$ cat src/rtl/casez_match_engine_if.sv
// Subject/result bus of the casez match engine: subject + mode/default in, result out.
// No storage of its own; valid/ready on both sides.
// The master drives subjects and out_ready; the slave (engine) drives in_ready and results.
interface casez_match_engine_if #(
    parameter int WIDTH = 4,
    parameter int RES_W = 8,
    parameter int IDX_W = 2
);
    logic             in_valid;
    logic             in_ready;
    logic [WIDTH-1:0] in_val;
    logic [WIDTH-1:0] in_zmask;
    logic             mode;
    logic [RES_W-1:0] default_res;
    logic             out_valid;
    logic             out_ready;
    logic [RES_W-1:0] out_res;
    logic             out_hit;
    logic [IDX_W-1:0] out_idx;

    modport master (
        output in_valid, in_val, in_zmask, mode, default_res, out_ready,
        input  in_ready, out_valid, out_res, out_hit, out_idx
    );

    modport slave (
        input  in_valid, in_val, in_zmask, mode, default_res, out_ready,
        output in_ready, out_valid, out_res, out_hit, out_idx
    );
endinterface

$ cat src/rtl/casez_match_engine.sv
// Programmable priority pattern classifier with case / casez bit semantics.
// Latency 2 cycles from accept to out_valid, 1 result per cycle.
// out_valid & ~out_ready freezes both stages and drops in_ready; cfg writes never stall.
module casez_match_engine #(
    parameter int WIDTH   = 4,
    parameter int ENTRIES = 4,
    parameter int RES_W   = 8,
    parameter int IDX_W   = (ENTRIES > 1) ? $clog2(ENTRIES) : 1,
    parameter int CNT_W   = 16
) (
    input  logic                 clk,
    input  logic                 rst_n,
    casez_match_engine_if.slave  bus,
    input  logic                 cfg_we,
    input  logic [IDX_W-1:0]     cfg_idx,
    input  logic [WIDTH-1:0]     cfg_val,
    input  logic [WIDTH-1:0]     cfg_zmask,
    input  logic [RES_W-1:0]     cfg_res,
    input  logic                 cfg_en,
    output logic [CNT_W-1:0]     hit_cnt,
    output logic [CNT_W-1:0]     miss_cnt
);

    typedef struct packed {
        logic             en;
        logic [WIDTH-1:0] val;
        logic [WIDTH-1:0] zm;
        logic [RES_W-1:0] res;
    } entry_t;

    entry_t tbl_q [ENTRIES];
    entry_t tbl_d [ENTRIES];

    logic                            s1_vld_q, s1_vld_d;
    logic [ENTRIES-1:0]              s1_hit_q, s1_hit_d;
    logic [ENTRIES-1:0][RES_W-1:0]   s1_res_q, s1_res_d;
    logic [RES_W-1:0]                s1_def_q, s1_def_d;

    logic                            out_valid_q, out_valid_d;
    logic [RES_W-1:0]                out_res_q, out_res_d;
    logic                            out_hit_q, out_hit_d;
    logic [IDX_W-1:0]                out_idx_q, out_idx_d;
    logic [CNT_W-1:0]                hit_cnt_q, hit_cnt_d;
    logic [CNT_W-1:0]                miss_cnt_q, miss_cnt_d;

    logic                            stall;
    logic                            accept;
    logic [WIDTH-1:0]                bit_ok;
    logic [ENTRIES-1:0]              hit_now;
    logic                            win_hit;
    logic [IDX_W-1:0]                win_idx;
    logic [RES_W-1:0]                win_res;

    assign stall        = out_valid_q & ~bus.out_ready;
    assign accept       = bus.in_valid & ~stall;
    assign bus.in_ready = ~stall;
    assign bus.out_valid = out_valid_q;
    assign bus.out_res  = out_res_q;
    assign bus.out_hit  = out_hit_q;
    assign bus.out_idx  = out_idx_q;
    assign hit_cnt      = hit_cnt_q;
    assign miss_cnt     = miss_cnt_q;

    // Table write and match both look at tbl_q, so a same-cycle subject sees the old table.
    always_comb begin
        tbl_d   = tbl_q;
        bit_ok  = '0;
        hit_now = '0;
        for (int e = 0; e < ENTRIES; e++) begin
            if (cfg_we && cfg_idx == IDX_W'(e)) begin
                tbl_d[e] = '{en: cfg_en, val: cfg_val, zm: cfg_zmask, res: cfg_res};
            end
            if (bus.mode) begin
                bit_ok = tbl_q[e].zm | bus.in_zmask | ~(tbl_q[e].val ^ bus.in_val);
            end else begin
                bit_ok = ~(tbl_q[e].val ^ bus.in_val) & ~(tbl_q[e].zm ^ bus.in_zmask);
            end
            hit_now[e] = tbl_q[e].en & (&bit_ok);
        end
    end

    // Stage 1 snapshots the entry results too, so later table writes cannot leak in.
    always_comb begin
        s1_vld_d = s1_vld_q;
        s1_hit_d = s1_hit_q;
        s1_res_d = s1_res_q;
        s1_def_d = s1_def_q;
        if (!stall) begin
            s1_vld_d = accept;
            if (accept) begin
                s1_hit_d = hit_now;
                s1_def_d = bus.default_res;
                for (int e = 0; e < ENTRIES; e++) begin
                    s1_res_d[e] = tbl_q[e].res;
                end
            end
        end
    end

    always_comb begin
        win_hit = 1'b0;
        win_idx = '0;
        win_res = s1_def_q;
        for (int e = ENTRIES - 1; e >= 0; e--) begin
            if (s1_hit_q[e]) begin
                win_hit = 1'b1;
                win_idx = IDX_W'(e);
                win_res = s1_res_q[e];
            end
        end
    end

    always_comb begin
        out_valid_d = out_valid_q;
        out_res_d   = out_res_q;
        out_hit_d   = out_hit_q;
        out_idx_d   = out_idx_q;
        hit_cnt_d   = hit_cnt_q;
        miss_cnt_d  = miss_cnt_q;
        if (!stall) begin
            out_valid_d = s1_vld_q;
            if (s1_vld_q) begin
                out_res_d = win_res;
                out_hit_d = win_hit;
                out_idx_d = win_idx;
            end
        end
        if (out_valid_q && bus.out_ready) begin
            if (out_hit_q) begin
                if (hit_cnt_q != {CNT_W{1'b1}}) hit_cnt_d = hit_cnt_q + CNT_W'(1);
            end else begin
                if (miss_cnt_q != {CNT_W{1'b1}}) miss_cnt_d = miss_cnt_q + CNT_W'(1);
            end
        end
    end

    always_ff @(posedge clk or negedge rst_n) begin
        if (!rst_n) begin
            for (int e = 0; e < ENTRIES; e++) begin
                tbl_q[e] <= '0;
            end
            s1_vld_q    <= 1'b0;
            s1_hit_q    <= '0;
            s1_res_q    <= '0;
            s1_def_q    <= '0;
            out_valid_q <= 1'b0;
            out_res_q   <= '0;
            out_hit_q   <= 1'b0;
            out_idx_q   <= '0;
            hit_cnt_q   <= '0;
            miss_cnt_q  <= '0;
        end else begin
            tbl_q       <= tbl_d;
            s1_vld_q    <= s1_vld_d;
            s1_hit_q    <= s1_hit_d;
            s1_res_q    <= s1_res_d;
            s1_def_q    <= s1_def_d;
            out_valid_q <= out_valid_d;
            out_res_q   <= out_res_d;
            out_hit_q   <= out_hit_d;
            out_idx_q   <= out_idx_d;
            hit_cnt_q   <= hit_cnt_d;
            miss_cnt_q  <= miss_cnt_d;
        end
    end

endmodule

$ cat src/flat_wrapper.sv
// flat-port wrapper written by rule: the top's interface ports become plain ports
module casez_match_engine_flat 
#(
    parameter int WIDTH   = 4,
    parameter int ENTRIES = 4,
    parameter int RES_W   = 8,
    parameter int IDX_W   = (ENTRIES > 1) ? $clog2(ENTRIES) : 1,
    parameter int CNT_W   = 16
)
  (clk, rst_n, cfg_we, cfg_idx, cfg_val, cfg_zmask, cfg_res, cfg_en, hit_cnt, miss_cnt, bus_in_valid, bus_in_val, bus_in_zmask, bus_mode, bus_default_res, bus_out_ready, bus_in_ready, bus_out_valid, bus_out_res, bus_out_hit, bus_out_idx);
  casez_match_engine_if #(.WIDTH(WIDTH), .RES_W(RES_W), .IDX_W(IDX_W)) bus_i ();
  input  logic clk;
  input  logic rst_n;
  input  logic cfg_we;
  input  logic [IDX_W-1:0] cfg_idx;
  input  logic [WIDTH-1:0] cfg_val;
  input  logic [WIDTH-1:0] cfg_zmask;
  input  logic [RES_W-1:0] cfg_res;
  input  logic cfg_en;
  output logic [CNT_W-1:0] hit_cnt;
  output logic [CNT_W-1:0] miss_cnt;
  input wire logic [$bits(bus_i.in_valid)-1:0] bus_in_valid;
  input wire logic [$bits(bus_i.in_val)-1:0] bus_in_val;
  input wire logic [$bits(bus_i.in_zmask)-1:0] bus_in_zmask;
  input wire logic [$bits(bus_i.mode)-1:0] bus_mode;
  input wire logic [$bits(bus_i.default_res)-1:0] bus_default_res;
  input wire logic [$bits(bus_i.out_ready)-1:0] bus_out_ready;
  output wire logic [$bits(bus_i.in_ready)-1:0] bus_in_ready;
  output wire logic [$bits(bus_i.out_valid)-1:0] bus_out_valid;
  output wire logic [$bits(bus_i.out_res)-1:0] bus_out_res;
  output wire logic [$bits(bus_i.out_hit)-1:0] bus_out_hit;
  output wire logic [$bits(bus_i.out_idx)-1:0] bus_out_idx;
  assign bus_i.in_valid = bus_in_valid;
  assign bus_i.in_val = bus_in_val;
  assign bus_i.in_zmask = bus_in_zmask;
  assign bus_i.mode = bus_mode;
  assign bus_i.default_res = bus_default_res;
  assign bus_i.out_ready = bus_out_ready;
  assign bus_in_ready = bus_i.in_ready;
  assign bus_out_valid = bus_i.out_valid;
  assign bus_out_res = bus_i.out_res;
  assign bus_out_hit = bus_i.out_hit;
  assign bus_out_idx = bus_i.out_idx;
  casez_match_engine #(.WIDTH(WIDTH), .ENTRIES(ENTRIES), .RES_W(RES_W), .IDX_W(IDX_W), .CNT_W(CNT_W)) u_core (.clk(clk), .rst_n(rst_n), .bus(bus_i), .cfg_we(cfg_we), .cfg_idx(cfg_idx), .cfg_val(cfg_val), .cfg_zmask(cfg_zmask), .cfg_res(cfg_res), .cfg_en(cfg_en), .hit_cnt(hit_cnt), .miss_cnt(miss_cnt));
endmodule
$ cat config.mk
export PLATFORM = ihp-sg13g2
export DESIGN_NAME = casez_match_engine_flat
export DESIGN_NICKNAME = d
export VERILOG_FILES = /design/src/rtl/casez_match_engine_if.sv /design/src/rtl/casez_match_engine.sv /design/src/flat_wrapper.sv
export SDC_FILE = /design/constraint.sdc
export NUM_CORES = 1
export LEC_CHECK = 0
export BUFFER_PORTS_ARGS = -buffer_cell sg13g2_buf_4
export CAP_MARGIN = 0
export CORE_UTILIZATION = 52
export DETAILED_ROUTE_END_ITERATION = 8
export PLACE_DENSITY_LB_ADDON = 0.1
export REMOVE_ABC_BUFFERS = 1
export SYNTH_ARGS = -nofsm -noshare
export SYNTH_HDL_FRONTEND = slang
export SYNTH_SLANG_ARGS = --single-unit
$ cat constraint.sdc
create_clock -name clk -period 1.12 [get_ports clk]
set_clock_uncertainty 0.2 [all_clocks]
set_input_delay 0.168 -clock clk [delete_from_list [all_inputs] [get_ports clk]]
set_output_delay 0.168 -clock clk [all_outputs]
set_load 0.01 [all_outputs]
# Yosys cells after proc, flatten, opt, wreduce, memory -nomap -nowiden
# Index checks and enable logic that the tools add are counted.
word_totals:
  wordCells: 103
  ff_bits: 157
  input_bits: 41
  out_inout_bits: 45
op_classes:
  n_bitwise: 37
  addsub: 2
  reduce_logical: 14
  eq_ne: 5
  muxes: 16
op_table:
  columns: ["op", "n"]
  rows:
  - ["$add A16 B1 Y16 const B", 2]
  - ["$mux W8", 4]
  - ["$ne A16 B16 Y1 const B", 2]
  - ["$not A4 Y4", 8]
  - ["$or A4 B4 Y4", 8]
  - ["$xor A4 B4 Y4", 8]
  - ["$and A4 B4 Y4", 4]
  - ["$mux W4", 4]
  - ["$reduce_and A4 Y1", 4]
  - ["$mux W2", 4]
  - ["$and A1 B1 Y1", 6]
  - ["$reduce_and A3 Y1", 2]
  - ["$logic_and A1 B1 Y1", 5]
  - ["$eq A2 B2 Y1 const B", 2]
  - ["$mux W1", 4]
  - ["$reduce_and A2 Y1", 2]
  - ["$not A1 Y1", 3]
  - ["$eq A2 B1 Y1 const B", 1]
  - ["$logic_not A2 Y1", 1]

# Depth between registers and ports, before layout
# Gate-level depths: netlist (run 1).
logic_depth:
  depth_word: 6
  ltp_mapped: 7
  ltp_nobuf: 4

# Worst setup path before layout (run 1)
# OpenSTA, ideal clock, no wires.
synth_timing:
  path_kind: "flip-flop to flip-flop"
  from: "register u_core.miss_cnt_q[5] (netlist: u_core.miss_cnt[5])"
  to: "register u_core.miss_cnt_q[13] (netlist: u_core.miss_cnt[13])"
  n_path_buf: 1
  stages_incl_launch_ff: 6
  synth_period_minus_slack_ns: 1.288
  setup_ns: 0.122
  setup_slack_ns: -0.168
  arrival_time_ns: 0.966
  required_ns: 0.798
  cell_sequence: "dfrbpq_1 nand3_1 or4_1 buf_4 nor4_2 mux2_1"
synth_between:
  elab_chain_len: 2
  elab_cells_between_ends: 3
  cone_classes: "add/sub: 1; eq/ne: 1; reduce/logical: 1"
synth_lines:
  columns: ["item", "line", "rtl"]
  rows:
  - ["from (decl)", "casez_match_engine.sv:44", "logic [CNT_W-1:0] miss_cnt_q, miss_cnt_d;"]
  - ["from (signal assigned)", "casez_match_engine.sv:163", "miss_cnt_q <= miss_cnt_d;"]
  - ["parallel branches: the longest is 2 deep, another holds $add A16 B1 Y16", null, null]
# Several ways; the timed one is not identified.
# A chain may end at the register's enable or synchronous reset.

# Final worst setup path (run 1)
layout_timing:
  from: "register u_core.miss_cnt_q[3] (netlist: u_core.miss_cnt[3])"
  to: "register u_core.miss_cnt_q[14] (netlist: u_core.miss_cnt[14])"
# Same word-level chain as after synthesis.

==> results of run 1 <==
synth_stat cells:
master | number | area share
a21o_1 | 2 | 0.0020
a21oi_1 | 18 | 0.013
a221oi_1 | 8 | 0.0089
a22oi_1 | 9 | 0.0075
and2_1 | 5 | 0.0035
and3_1 | 2 | 0.0020
and4_1 | 1 | 0.0011
buf_1 | 19 | 0.011
buf_2 | 14 | 0.0098
buf_4 | 2 | 0.0022
dfrbpq_1 | 157 | 0.59
inv_1 | 22 | 0.0092
mux2_1 | 116 | 0.16
mux2_2 | 1 | 0.0015
nand2_1 | 42 | 0.023
nand2b_1 | 2 | 0.0014
nand3_1 | 17 | 0.012
nand3b_1 | 1 | 0.00098
nand4_1 | 7 | 0.0059
nor2_1 | 12 | 0.0067
nor2_2 | 1 | 0.00084
nor2b_1 | 2 | 0.0014
nor3_1 | 6 | 0.0042
nor3_2 | 1 | 0.0013
nor4_1 | 8 | 0.0067
nor4_2 | 4 | 0.0067
o21ai_1 | 60 | 0.042
or2_1 | 8 | 0.0056
or3_1 | 1 | 0.00098
or3_2 | 1 | 0.0011
or4_1 | 2 | 0.0022
xnor2_1 | 8 | 0.0089
xor2_1 | 39 | 0.044
power groups by stage:
stage	combinational, mW	sequential [mW]	clock [mW]
after global routing	3.32	9.65	6.41
after global placement	2.34	9.54	0
after CTS	2.75	9.53	6.14
after detailed placement	2.40	9.57	0
final	3.09	9.56	6.12
after floorplan	1.12	9.55	0
layout by cell type (no fill, tap or decap), types with 2 or more instances in the layout:
master,instances
dfrbpq_2,15
nand2_1,25
a22oi_1,9
mux2_1,116
nand3_1,17
and2_1,2
xor2_1,39
nor2_2,5
and2_2,3
buf_1,107
dlygate4sd3_1,37
nor4_1,3
or4_1,2
a21oi_2,7
nor2_1,8
or2_1,8
buf_4,71
xnor2_1,8
buf_16,26
a21oi_1,11
dfrbpq_1,142
a221oi_1,8
a21o_1,2
nand2_2,17
o21ai_1,60
nand4_1,7
nor3_2,6
inv_1,25
buf_8,90
nor4_2,9
buf_2,54
nand2b_1,2
and3_1,2
layer usage:
| metal | GRT usage | vias up | share of wire |
|---|---|---|---|
| Metal1 | - | 2953 | - |
| Metal2 | 0.256 | 2768 | 0.58 |
| Metal3 | 0.142 | 135 | 0.39 |
| Metal4 | 0 | 2 | 0.030 |
| Metal5 | 0 | - | 0.00021 |
stage by stage:
step	util	setup TNS, ps
2_1_floorplan	-	-55260
3_3_place_gp	0.632	-4590
3_5_place_dp	0.632	-6540
4_1_cts	0.753	-2800
5_1_grt	0.786	-10560
6_report	0.786	-6610
registers in the layout, summed over array words and instances (netlist names), 2 cells and up:
register,flops
u_core.bus.out_res,8
u_core.bus.out_idx,2
u_core.hit_cnt,16
u_core.tbl_q,68
u_core.s1_def_q,8
u_core.s1_res_q,32
u_core.s1_hit_q,4
u_core.miss_cnt,16
repair_timing:
item / in CTS / in global routing
setup buffers: 46 / 34
endpoints found under the hold margin: 102 / 0
hold buffers: 38 / 0
setup endpoints to repair: 97 / 134
pin swaps: 32 / 35
gates resized for setup: 94 / 86
worst min path at each step:
stage	cells after the start	endpoint	slack (ps)	start
after floorplan	2	u_core.s1_res_q[16]	60	u_core.tbl_q[17]
after global placement	2	u_core.s1_res_q[22]	80	u_core.tbl_q[23]
after detailed placement	2	u_core.s1_res_q[16]	80	u_core.tbl_q[17]
after CTS	5	u_core.tbl_q[46]	-4	cfg_we
after global routing	5	u_core.s1_hit_q[2]	20	bus_in_val[3]
final	5	u_core.s1_hit_q[2]	30	bus_in_val[3]
worst register-to-register path: stages, from the launching register on:
cell      delay [ps]
dfrbpq_1         190
nand4_1          190
or4_1            290
nor3_2           160
mux2_1           190
area by class of cell:
type | count | area, um^2
repair buffers | 337 | 4710
multi-input cells | 384 | 5110
fillers | 852 | 5220
flip-flops and latches | 157 | 7720
clock inverters | 3 | 16.3
inverters | 22 | 120
clock buffers | 49 | 1500
kinds of logic (layout without fill, tap and decap cells):
family | after synthesis | count (layout) | synth area share
AO/OA/AOI/OAI | 97 | 97 | 0.0728
XOR/XNOR | 47 | 47 | 0.0525
buffers and inverters | 57 | 411 | 0.0318
flip-flops | 157 | 157 | 0.592
multiplexers | 117 | 117 | 0.163
AND/OR/NAND/NOR | 123 | 123 | 0.0878
==> results_dict.tcl, run 1 <==
set metrics [dict create \
    floorplan.rows 41 \
    metal2Wirelength_mm 16.5 \
    grt_pass1_wl_mm 41.5 \
    grt_pass1_vias 6019 \
    wl_metal3_mm 11.3 \
    whs_ps 32.3 \
    diodes 0 \
    port_buffers 85 \
    drt_iter0_markers 318 \
    cap_viol_max_count 0 \
    syn-cell-area_um2 13000 \
    critPathSlowestCell "or4_1" \
    vias 5858 \
    p_clk_frac 0.326 \
    syn_to_final_growth_pct 47.6 \
    rr_endpoint "u_core.miss_cnt[14]" \
    nWellTaps 0 \
    antenna_found_initial 0 \
    dp_slack_ps -155 \
    p_sw_mw 3.63 \
    ioPinCount 86 \
    place.gp.congestion 0.503 \
    htree_levels 5 \
    grt_usage 0.0966 \
    reg2reg_depth 4 \
    period_share 1.21 \
    grt_max_degree 17 \
    metal4WireLength_um 867 \
    layoutNonFillerInstCount 952 \
    power.total_mw 18.8 \
    die_h_um 193 \
    drv_fanout 1 \
    pwr-share-comb 0.165 \
    cts_root_buf "buf_8" \
    violations "max-fanout violations, negative setup slack" \
    arrival_ps 1400 \
    syn_area_per_cell_um2 21.7 \
    drc 0 \
    tritoncts "done" \
    ant_nets 0 \
    timing.slew.headroom 0.916 \
    ys_seq_area_frac 0.592 \
    final_area_um2 19200 \
    rsz0062_at_grt "true" \
    synthCells 598 \
    initial_core_util 0.533 \
    grt_remaining_overflow 0 \
    p_leak_nw 545 \
    yosys_warnings 1 \
    switching_share 0.193 \
    ctsLongestPathBuffers 3 \
    cellPowerDensity_nw_per_um2 979 \
    pwr-share-seq 0.509 \
    setup_violations 82 \
    required_ps 1170 \
    crit_start "u_core.miss_cnt[3]" \
    status "finished, violations left" \
    crit_buf_inv 0 \
    clk_latency_ps 370 \
    synth.distinct_cells 33 \
    reg2reg_slack_ps -230 \
    clk_pin_slew_worst_paths_ps 30 \
    worst_ir_drop_vdd_mv 11.0 \
    die_x_um 193 \
    hold_viol 0 \
    crit_fanout 5 \
    cp_num_cells 4 \
    min_path_type "input pin to register" \
    die-area_um2 37300 \
    routedWlPerCell_um 30.1 \
    p_int_mw 15.1 \
    slowest_delay_ps 290 \
    drive_gt1_frac 0.321 \
    finalNetCount 992 \
    fmax_ghz 0.740 \
    drt-total-wl_mm 28.7 \
    min_period_ps 1350 \
    cts_buffers 49 \
    crit_path_end_kind "register" \
    dpl_cell_area_um2 15400 \
    r2r-start "u_core.miss_cnt[3]" \
    clock-sinks 157 \
    worstSetupPathType "register to register" \
    synth_seq_cells 157 \
    slew_violations 0 \
    critPathTopFamily "simple AND/OR/NAND/NOR gates" \
    via_per_inst 6.15 \
    drt-pass1-iter-count 4 \
    place_hpwl_mm 18.3 \
    startpoint_type "register" \
    tightest_slew_ps 210 \
    core_area_um2 24400 \
    dp.cells 794 \
    crit_chain "nand4_1 -> or4_1 -> nor3_2 -> mux2_1" \
    setup.worst_path.end "u_core.miss_cnt[14]" \
    finalWorstSetupSlack_ps -232 \
]
(Power assumes the default switching activity.)
==> run 2, diff against run 1 <==
- CELL_PAD_IN_SITES_DETAIL_PLACEMENT: unset -> 1
- CELL_PAD_IN_SITES_GLOBAL_PLACEMENT: unset -> 1
- CORE_UTILIZATION: 52 -> 44
==> run 2 against run 1 <==
The run ends with negative hold slack, max-fanout violations, negative setup slack unresolved; highest routed layer unchanged; non-clock buffer count is 18 lower; largest power group unchanged; critical path type unchanged; critical path depth is 2 higher; largest cell class unchanged; setup slack worse by 91 ps; combinational power is 4% higher.
==> results_dict.tcl, run 2 (synthesis results as in run 1) <==
set metrics [dict create \
    status "finished, violations left" \
    violations "negative hold slack, max-fanout violations, negative setup slack" \
    crit_buf_inv 2 \
    grt_usage 0.0918 \
    mostFrequentLayoutCell "dfrbpq_1" \
    initial_core_util 0.446 \
    slew_violations 0 \
    ctsLongestPathBuffers 3 \
    wl_metal3_mm 12.6 \
    clock-sinks 157 \
    layoutNonFillerInstCount 934 \
    tritoncts "done" \
    via_per_inst 6.34 \
    crit_path_end_kind "register" \
    grt_remaining_overflow 0 \
    arrival_ps 1490 \
    period_share 1.29 \
    crit_fanout 3 \
    clk_latency_ps 380 \
    die_x_um 207 \
    die_h_um 207 \
    drt-total-wl_mm 31.8 \
    worstSetupPathType "register to register" \
    cts_buffers 49 \
    slowest_delay_ps 250 \
    vias 5919 \
    fmax_ghz 0.693 \
    drive_gt1_frac 0.332 \
    cts_root_buf "buf_8" \
    ant_nets 0 \
    required_ps 1170 \
    cap_viol_max_count 0 \
    dp.cells 787 \
    nWellTaps 0 \
    metal4WireLength_um 861 \
    tightest_slew_ps 242 \
    syn_to_final_growth_pct 48.2 \
    timing.slew.headroom 0.904 \
    cellPowerDensity_nw_per_um2 988 \
    finalNetCount 974 \
    drc 0 \
    htree_levels 5 \
    finalWorstSetupSlack_ps -323 \
    routedWlPerCell_um 34.1 \
    reg_top3 "u_core.tbl_q x68, u_core.s1_res_q x32" \
    largest_reg_flops 68 \
    floorplan.rows 45 \
    grt_pass1_vias 6284 \
    startpoint_type "register" \
    metal2Wirelength_mm 18.3 \
    grt_pass1_wl_mm 44.8 \
    drv_fanout 1 \
    core_area_um2 29100 \
    drt-pass1-iter-count 4 \
    critPathTopFamily "simple AND/OR/NAND/NOR gates" \
    clk_pin_slew_worst_paths_ps 30 \
    grt_max_degree 17 \
    layout_common_cells "133 x dfrbpq_1, 116 x mux2_1, 116 x buf_8" \
    regMostFlops "u_core.tbl_q" \
    rsz0062_at_grt "true" \
    crit_chain "nand4_1 -> or4_1 -> buf_4 -> buf_1 -> o21ai_1 -> nor2b_1" \
    worst_ir_drop_vdd_mv 69.1 \
    min_period_ps 1440 \
    drt_iter0_markers 309 \
    setup_violations 50 \
    diodes 0 \
    whs_ps -8.37 \
    die-area_um2 42800 \
    p_leak_nw 744 \
    antenna_found_initial 0 \
    hold_viol 1 \
    ioPinCount 86 \
    critPathSlowestCell "or4_1" \
    place.gp.congestion 0.506 \
    place_hpwl_mm 19.8 \
    min_path_type "input pin to register" \
    port_buffers 85 \
]
## run 2: cell types whose count changed in the layout (fill, tap and decap cells not counted), sizes merged
cell / change
dlygate4sd3: +1
buf: -19
## run 2: layout make-up
cell class / instances / area [um^2]
Clock buffer: 49 / 1500
Clock inverter: 3 / 16.3
Fill cell: 1574 / 9890
Inverter: 22 / 122
Multi-Input combinational cell: 384 / 5070
Sequential cell: 157 / 7730
Timing Repair Buffer: 319 / 4820
## run 2: final timing paths
check / depth (start not counted) / slack, ps / to / start
max in group asynchronous: 4 / 130 / u_core.tbl_q[21] / rst_n
worst min register to register: 2 / 80 / u_core.s1_res_q[19] / u_core.tbl_q[20]
worst max-delay path: 6 / -320 / u_core.miss_cnt[10] / u_core.miss_cnt[2]
worst min-delay path: 5 / -8 / u_core.s1_hit_q[0] / bus_in_zmask[2]
min in group asynchronous: 3 / 320 / u_core.tbl_q[47] / rst_n
worst max register to register: 6 / -320 / u_core.miss_cnt[10] / u_core.miss_cnt[2]
## run 2: power breakdown
part           internal [mW]  switching [mW]
Sequential              9.08           0.516
Clock                   4.24            1.98
Combinational           1.93            1.29
## run 2: metal layers
| layer | global-route usage | up-vias | part of all wire |
|---|---|---|---|
| Metal4 | 0.000312 | 6 | 0.027 |
| Metal2 | 0.240 | 2853 | 0.58 |
| Metal5 | 0 | - | 0.00041 |
| Metal3 | 0.137 | 142 | 0.40 |
| Metal1 | - | 2918 | - |
## run 2: through the flow
step                power (mW)  utilization  instance area, um^2  setup TNS [ps]  worst slack, ps
floorplan                 10.7            -                12700          -55260             -585
global placement          11.9        0.530                15400           -4670             -126
detailed placement        12.0        0.530                15400           -6230             -182
CTS                       18.7        0.635                18500           -5200             -177
global route              19.7        0.661                19300          -11320             -370
finish                    19.0        0.661                19300           -6480             -323
## run 2: repair_timing
action	in CTS	in global routing
setup buffers	41	24
pin swaps	35	36
endpoints found under the hold margin	124	14
resized for setup	110	84
hold buffers	39	3
setup endpoints to repair	89	171
gates cloned	0	0
## run 2: tightest hold or removal path, delay by kind of cell
kind            cells  cell delay (ps)
simple gates        1               70
compound gates      3              220
buf+inv             1               70
==> run 3, diff against run 2 <==
- ABC_AREA: unset -> 1
- CAP_MARGIN: 0 -> 20
- CORE_UTILIZATION: 44 -> 43
==> run 3 against run 2 <==
Via count is 11% higher; design area is 3.1% higher; utilization is 0.89 points lower; the run still ends with negative hold slack, max-fanout violations, negative setup slack unresolved; worst hold slack better by 3.7 ps; area after synthesis is 2.2% higher; largest cell class unchanged.
==> results_dict.tcl, run 3 <==
set metrics [dict create \
    grt_pass1_wl_mm 47.7 \
    grt_remaining_overflow 0 \
    drive_gt1_frac 0.328 \
    cts_buffers 49 \
    worst_ir_drop_vdd_mv 13.5 \
    nWellTaps 0 \
    cap_viol_max_count 0 \
    mostFrequentLayoutCell "dfrbpq_1" \
    synth.distinct_cells 28 \
    period_share 1.64 \
    clk_latency_ps 370 \
    drt-total-wl_mm 32.5 \
    required_ps 1170 \
    place_hpwl_mm 21.8 \
    whs_ps -4.69 \
    diodes 0 \
    tritoncts "done" \
    rr_endpoint "u_core.hit_cnt[14]" \
    syn_area_per_cell_um2 17.4 \
    syn-cell-area_um2 13300 \
    muxShareOfSynthArea 0.0464 \
    finalWorstSetupSlack_ps -717 \
    setup_violations 90 \
    synth_ff_type "dfrbpq_1" \
    layout_common_cells "127 x dfrbpq_1, 122 x buf_1, 113 x nand2_1" \
    ctsLongestPathBuffers 3 \
    grt_usage 0.0915 \
    ant_nets 0 \
    via_per_inst 5.84 \
    grt_pass1_vias 7070 \
    core_area_um2 30500 \
    finalCoreUtilization 0.652 \
    metal2Wirelength_mm 18.4 \
    crit_path_end_kind "register" \
    yosys_warnings 1 \
    clock-sinks 157 \
    routedWlPerCell_um 28.8 \
    cpMostUsedCell "nor3_2" \
    drc 0 \
    cellPowerDensity_nw_per_um2 930 \
    ys_seq_area_frac 0.579 \
    hold_depth 6 \
    slew_violations 0 \
    wl_metal3_mm 13.5 \
    port_buffers 85 \
    arrival_ps 1880 \
    place.gp.congestion 0.490 \
    crit_fanout 4 \
    reg2reg_slack_ps -720 \
    status "finished, violations left" \
    reg2reg_depth 11 \
    tightest_slew_ps 245 \
    dp_slack_ps -640 \
    antenna_found_initial 0 \
    fmax_ghz 0.544 \
    worstSetupPathType "register to register" \
    initial_core_util 0.436 \
    critPathSlowestCell "dfrbpq_2" \
    ys_top_cells_by_count "157 x dfrbpq_1, 144 x nand2_1, 85 x o21ai_1" \
    synthCells 762 \
    die_h_um 211 \
    die-area_um2 44400 \
    die_x_um 211 \
    synth_comb_area_leader "simple AND/OR/NAND/NOR gates" \
    min_to "u_core.s1_hit_q[3]" \
    timing.slew.headroom 0.902 \
    slowest_delay_ps 190 \
    startpoint_type "register" \
    syn_to_final_growth_pct 49.5 \
    drt-pass1-iter-count 4 \
    synthTopCellsByArea "dfrbpq_1 58%, nand2_1 7.9%, o21ai_1 5.8%" \
    hold_viol 1 \
    crit_chain "nand2_2 -> nor3_2 -> nand4_1 -> buf_2 -> nor3_2 -> nand3_1 -> nor3_2 -> buf_2 -> nand3_1 -> nor3_1 -> nor2b_1" \
    yosysTopAreaCell "dfrbpq_1" \
    power.total_mw 18.5 \
    clk_pin_slew_worst_paths_ps 30 \
    grt_max_degree 17 \
    drt_iter0_markers 208 \
    hp-start "bus_in_zmask[2]" \
    largest_reg_flops 68 \
    rsz0062_at_grt "true" \
    metal4WireLength_um 564 \
    synth_top_area_frac 0.579 \
    yosys.area_share.simple 0.179 \
    synth_seq_cells 157 \
    synth_most_common_cell "dfrbpq_1" \
    p_leak_nw 749 \
    synth-xor-area-share 0.0404 \
    violations "negative hold slack, max-fanout violations, negative setup slack" \
    htree_levels 5 \
    reg_top3 "u_core.tbl_q x68, u_core.s1_res_q x32" \
    cts_root_buf "buf_8" \
    ioPinCount 86 \
    floorplan.rows 46 \
    finalNetCount 1170 \
    regMostFlops "u_core.tbl_q" \
    r2r-start "u_core.hit_cnt[1]" \
    min_path_type "input pin to register" \
    synth-compound-area-share 0.100 \
    min_period_ps 1840 \
    drv_fanout 1 \
    vias 6598 \
]
-- run 3: cell count changes after synthesis, moves of 17 or more --
cell	change
nand3_1	+28
mux2_1	-82
nand2_2	+23
nand2_1	+102
nand2b_1	+17
inv_1	+50
o21ai_1	+25
xor2_1	-21
-- run 3: logic make-up (layout without fill, tap and decap cells) --
kind of cell,after synthesis,in the layout
buffers and inverters,112,480
xor gates and xnor gates,37,37
muxes,34,34
DFF,157,157
AOI/OAI and AO/OA,137,137
and+or+nand+nor,285,285
-- run 3: power by group --
| group | switching (mW) | internal (mW) |
|---|---|---|
| Sequential | 0.428 | 8.88 |
| Clock | 1.92 | 4.24 |
| Combinational | 1.28 | 1.73 |
-- run 3: worst max-delay path: cells and delay by family, from the launching register on --
kind          cells  cell delay, ps
simple gates      9            1090
buf+inv           2             230
flops             1             190
-- run 3: layout make-up --
class	count	area, um^2
fill	1790	10600
timing repair buffer	356	5070
clock buffer	49	1500
clock inverter	3	16.3
multi-input combinational	493	5120
sequential	157	7750
inverter	72	405
-- run 3: stage by stage --
stage	setup TNS, ps	cells	area (um^2)
final	-22730	1130	19900
after detailed placement	-20720	977	15900
after global placement	-15850	975	15900
after floorplan	-77470	722	12900
after global routing	-29480	1130	19900
after CTS	-17170	1097	18700
-- run 3: timing repair --
| item | in CTS | in global routing |
|---|---|---|
| setup buffers | 34 | 53 |
| pin swaps | 9 | 27 |
| hold endpoints to repair | 100 | 2 |
| hold buffers | 36 | 1 |
| gates resized for setup | 100 | 144 |
| gates cloned | 0 | 0 |
| endpoints found under the setup margin | 80 | 133 |
-- run 3: worst max-delay path by stage --
stage	from	to	slack [ps]
CTS	u_core.hit_cnt[1]	u_core.hit_cnt[4]	-560
floorplan	u_core.bus.out_valid	u_core.s1_hit_q[1]	-1130
detailed placement	u_core.hit_cnt[2]	u_core.hit_cnt[5]	-640
global route	u_core.hit_cnt[1]	u_core.hit_cnt[14]	-830
global placement	u_core.hit_cnt[2]	u_core.hit_cnt[3]	-500
finish	u_core.hit_cnt[1]	u_core.hit_cnt[14]	-720
-- run 3: routing by layer --
layer | share of wire | up-vias | GRT usage
Metal5 | 0 | - | 0
Metal1 | - | 3387 | -
Metal4 | 0.017 | 0 | 0
Metal3 | 0.42 | 80 | 0.145
Metal2 | 0.57 | 3131 | 0.231
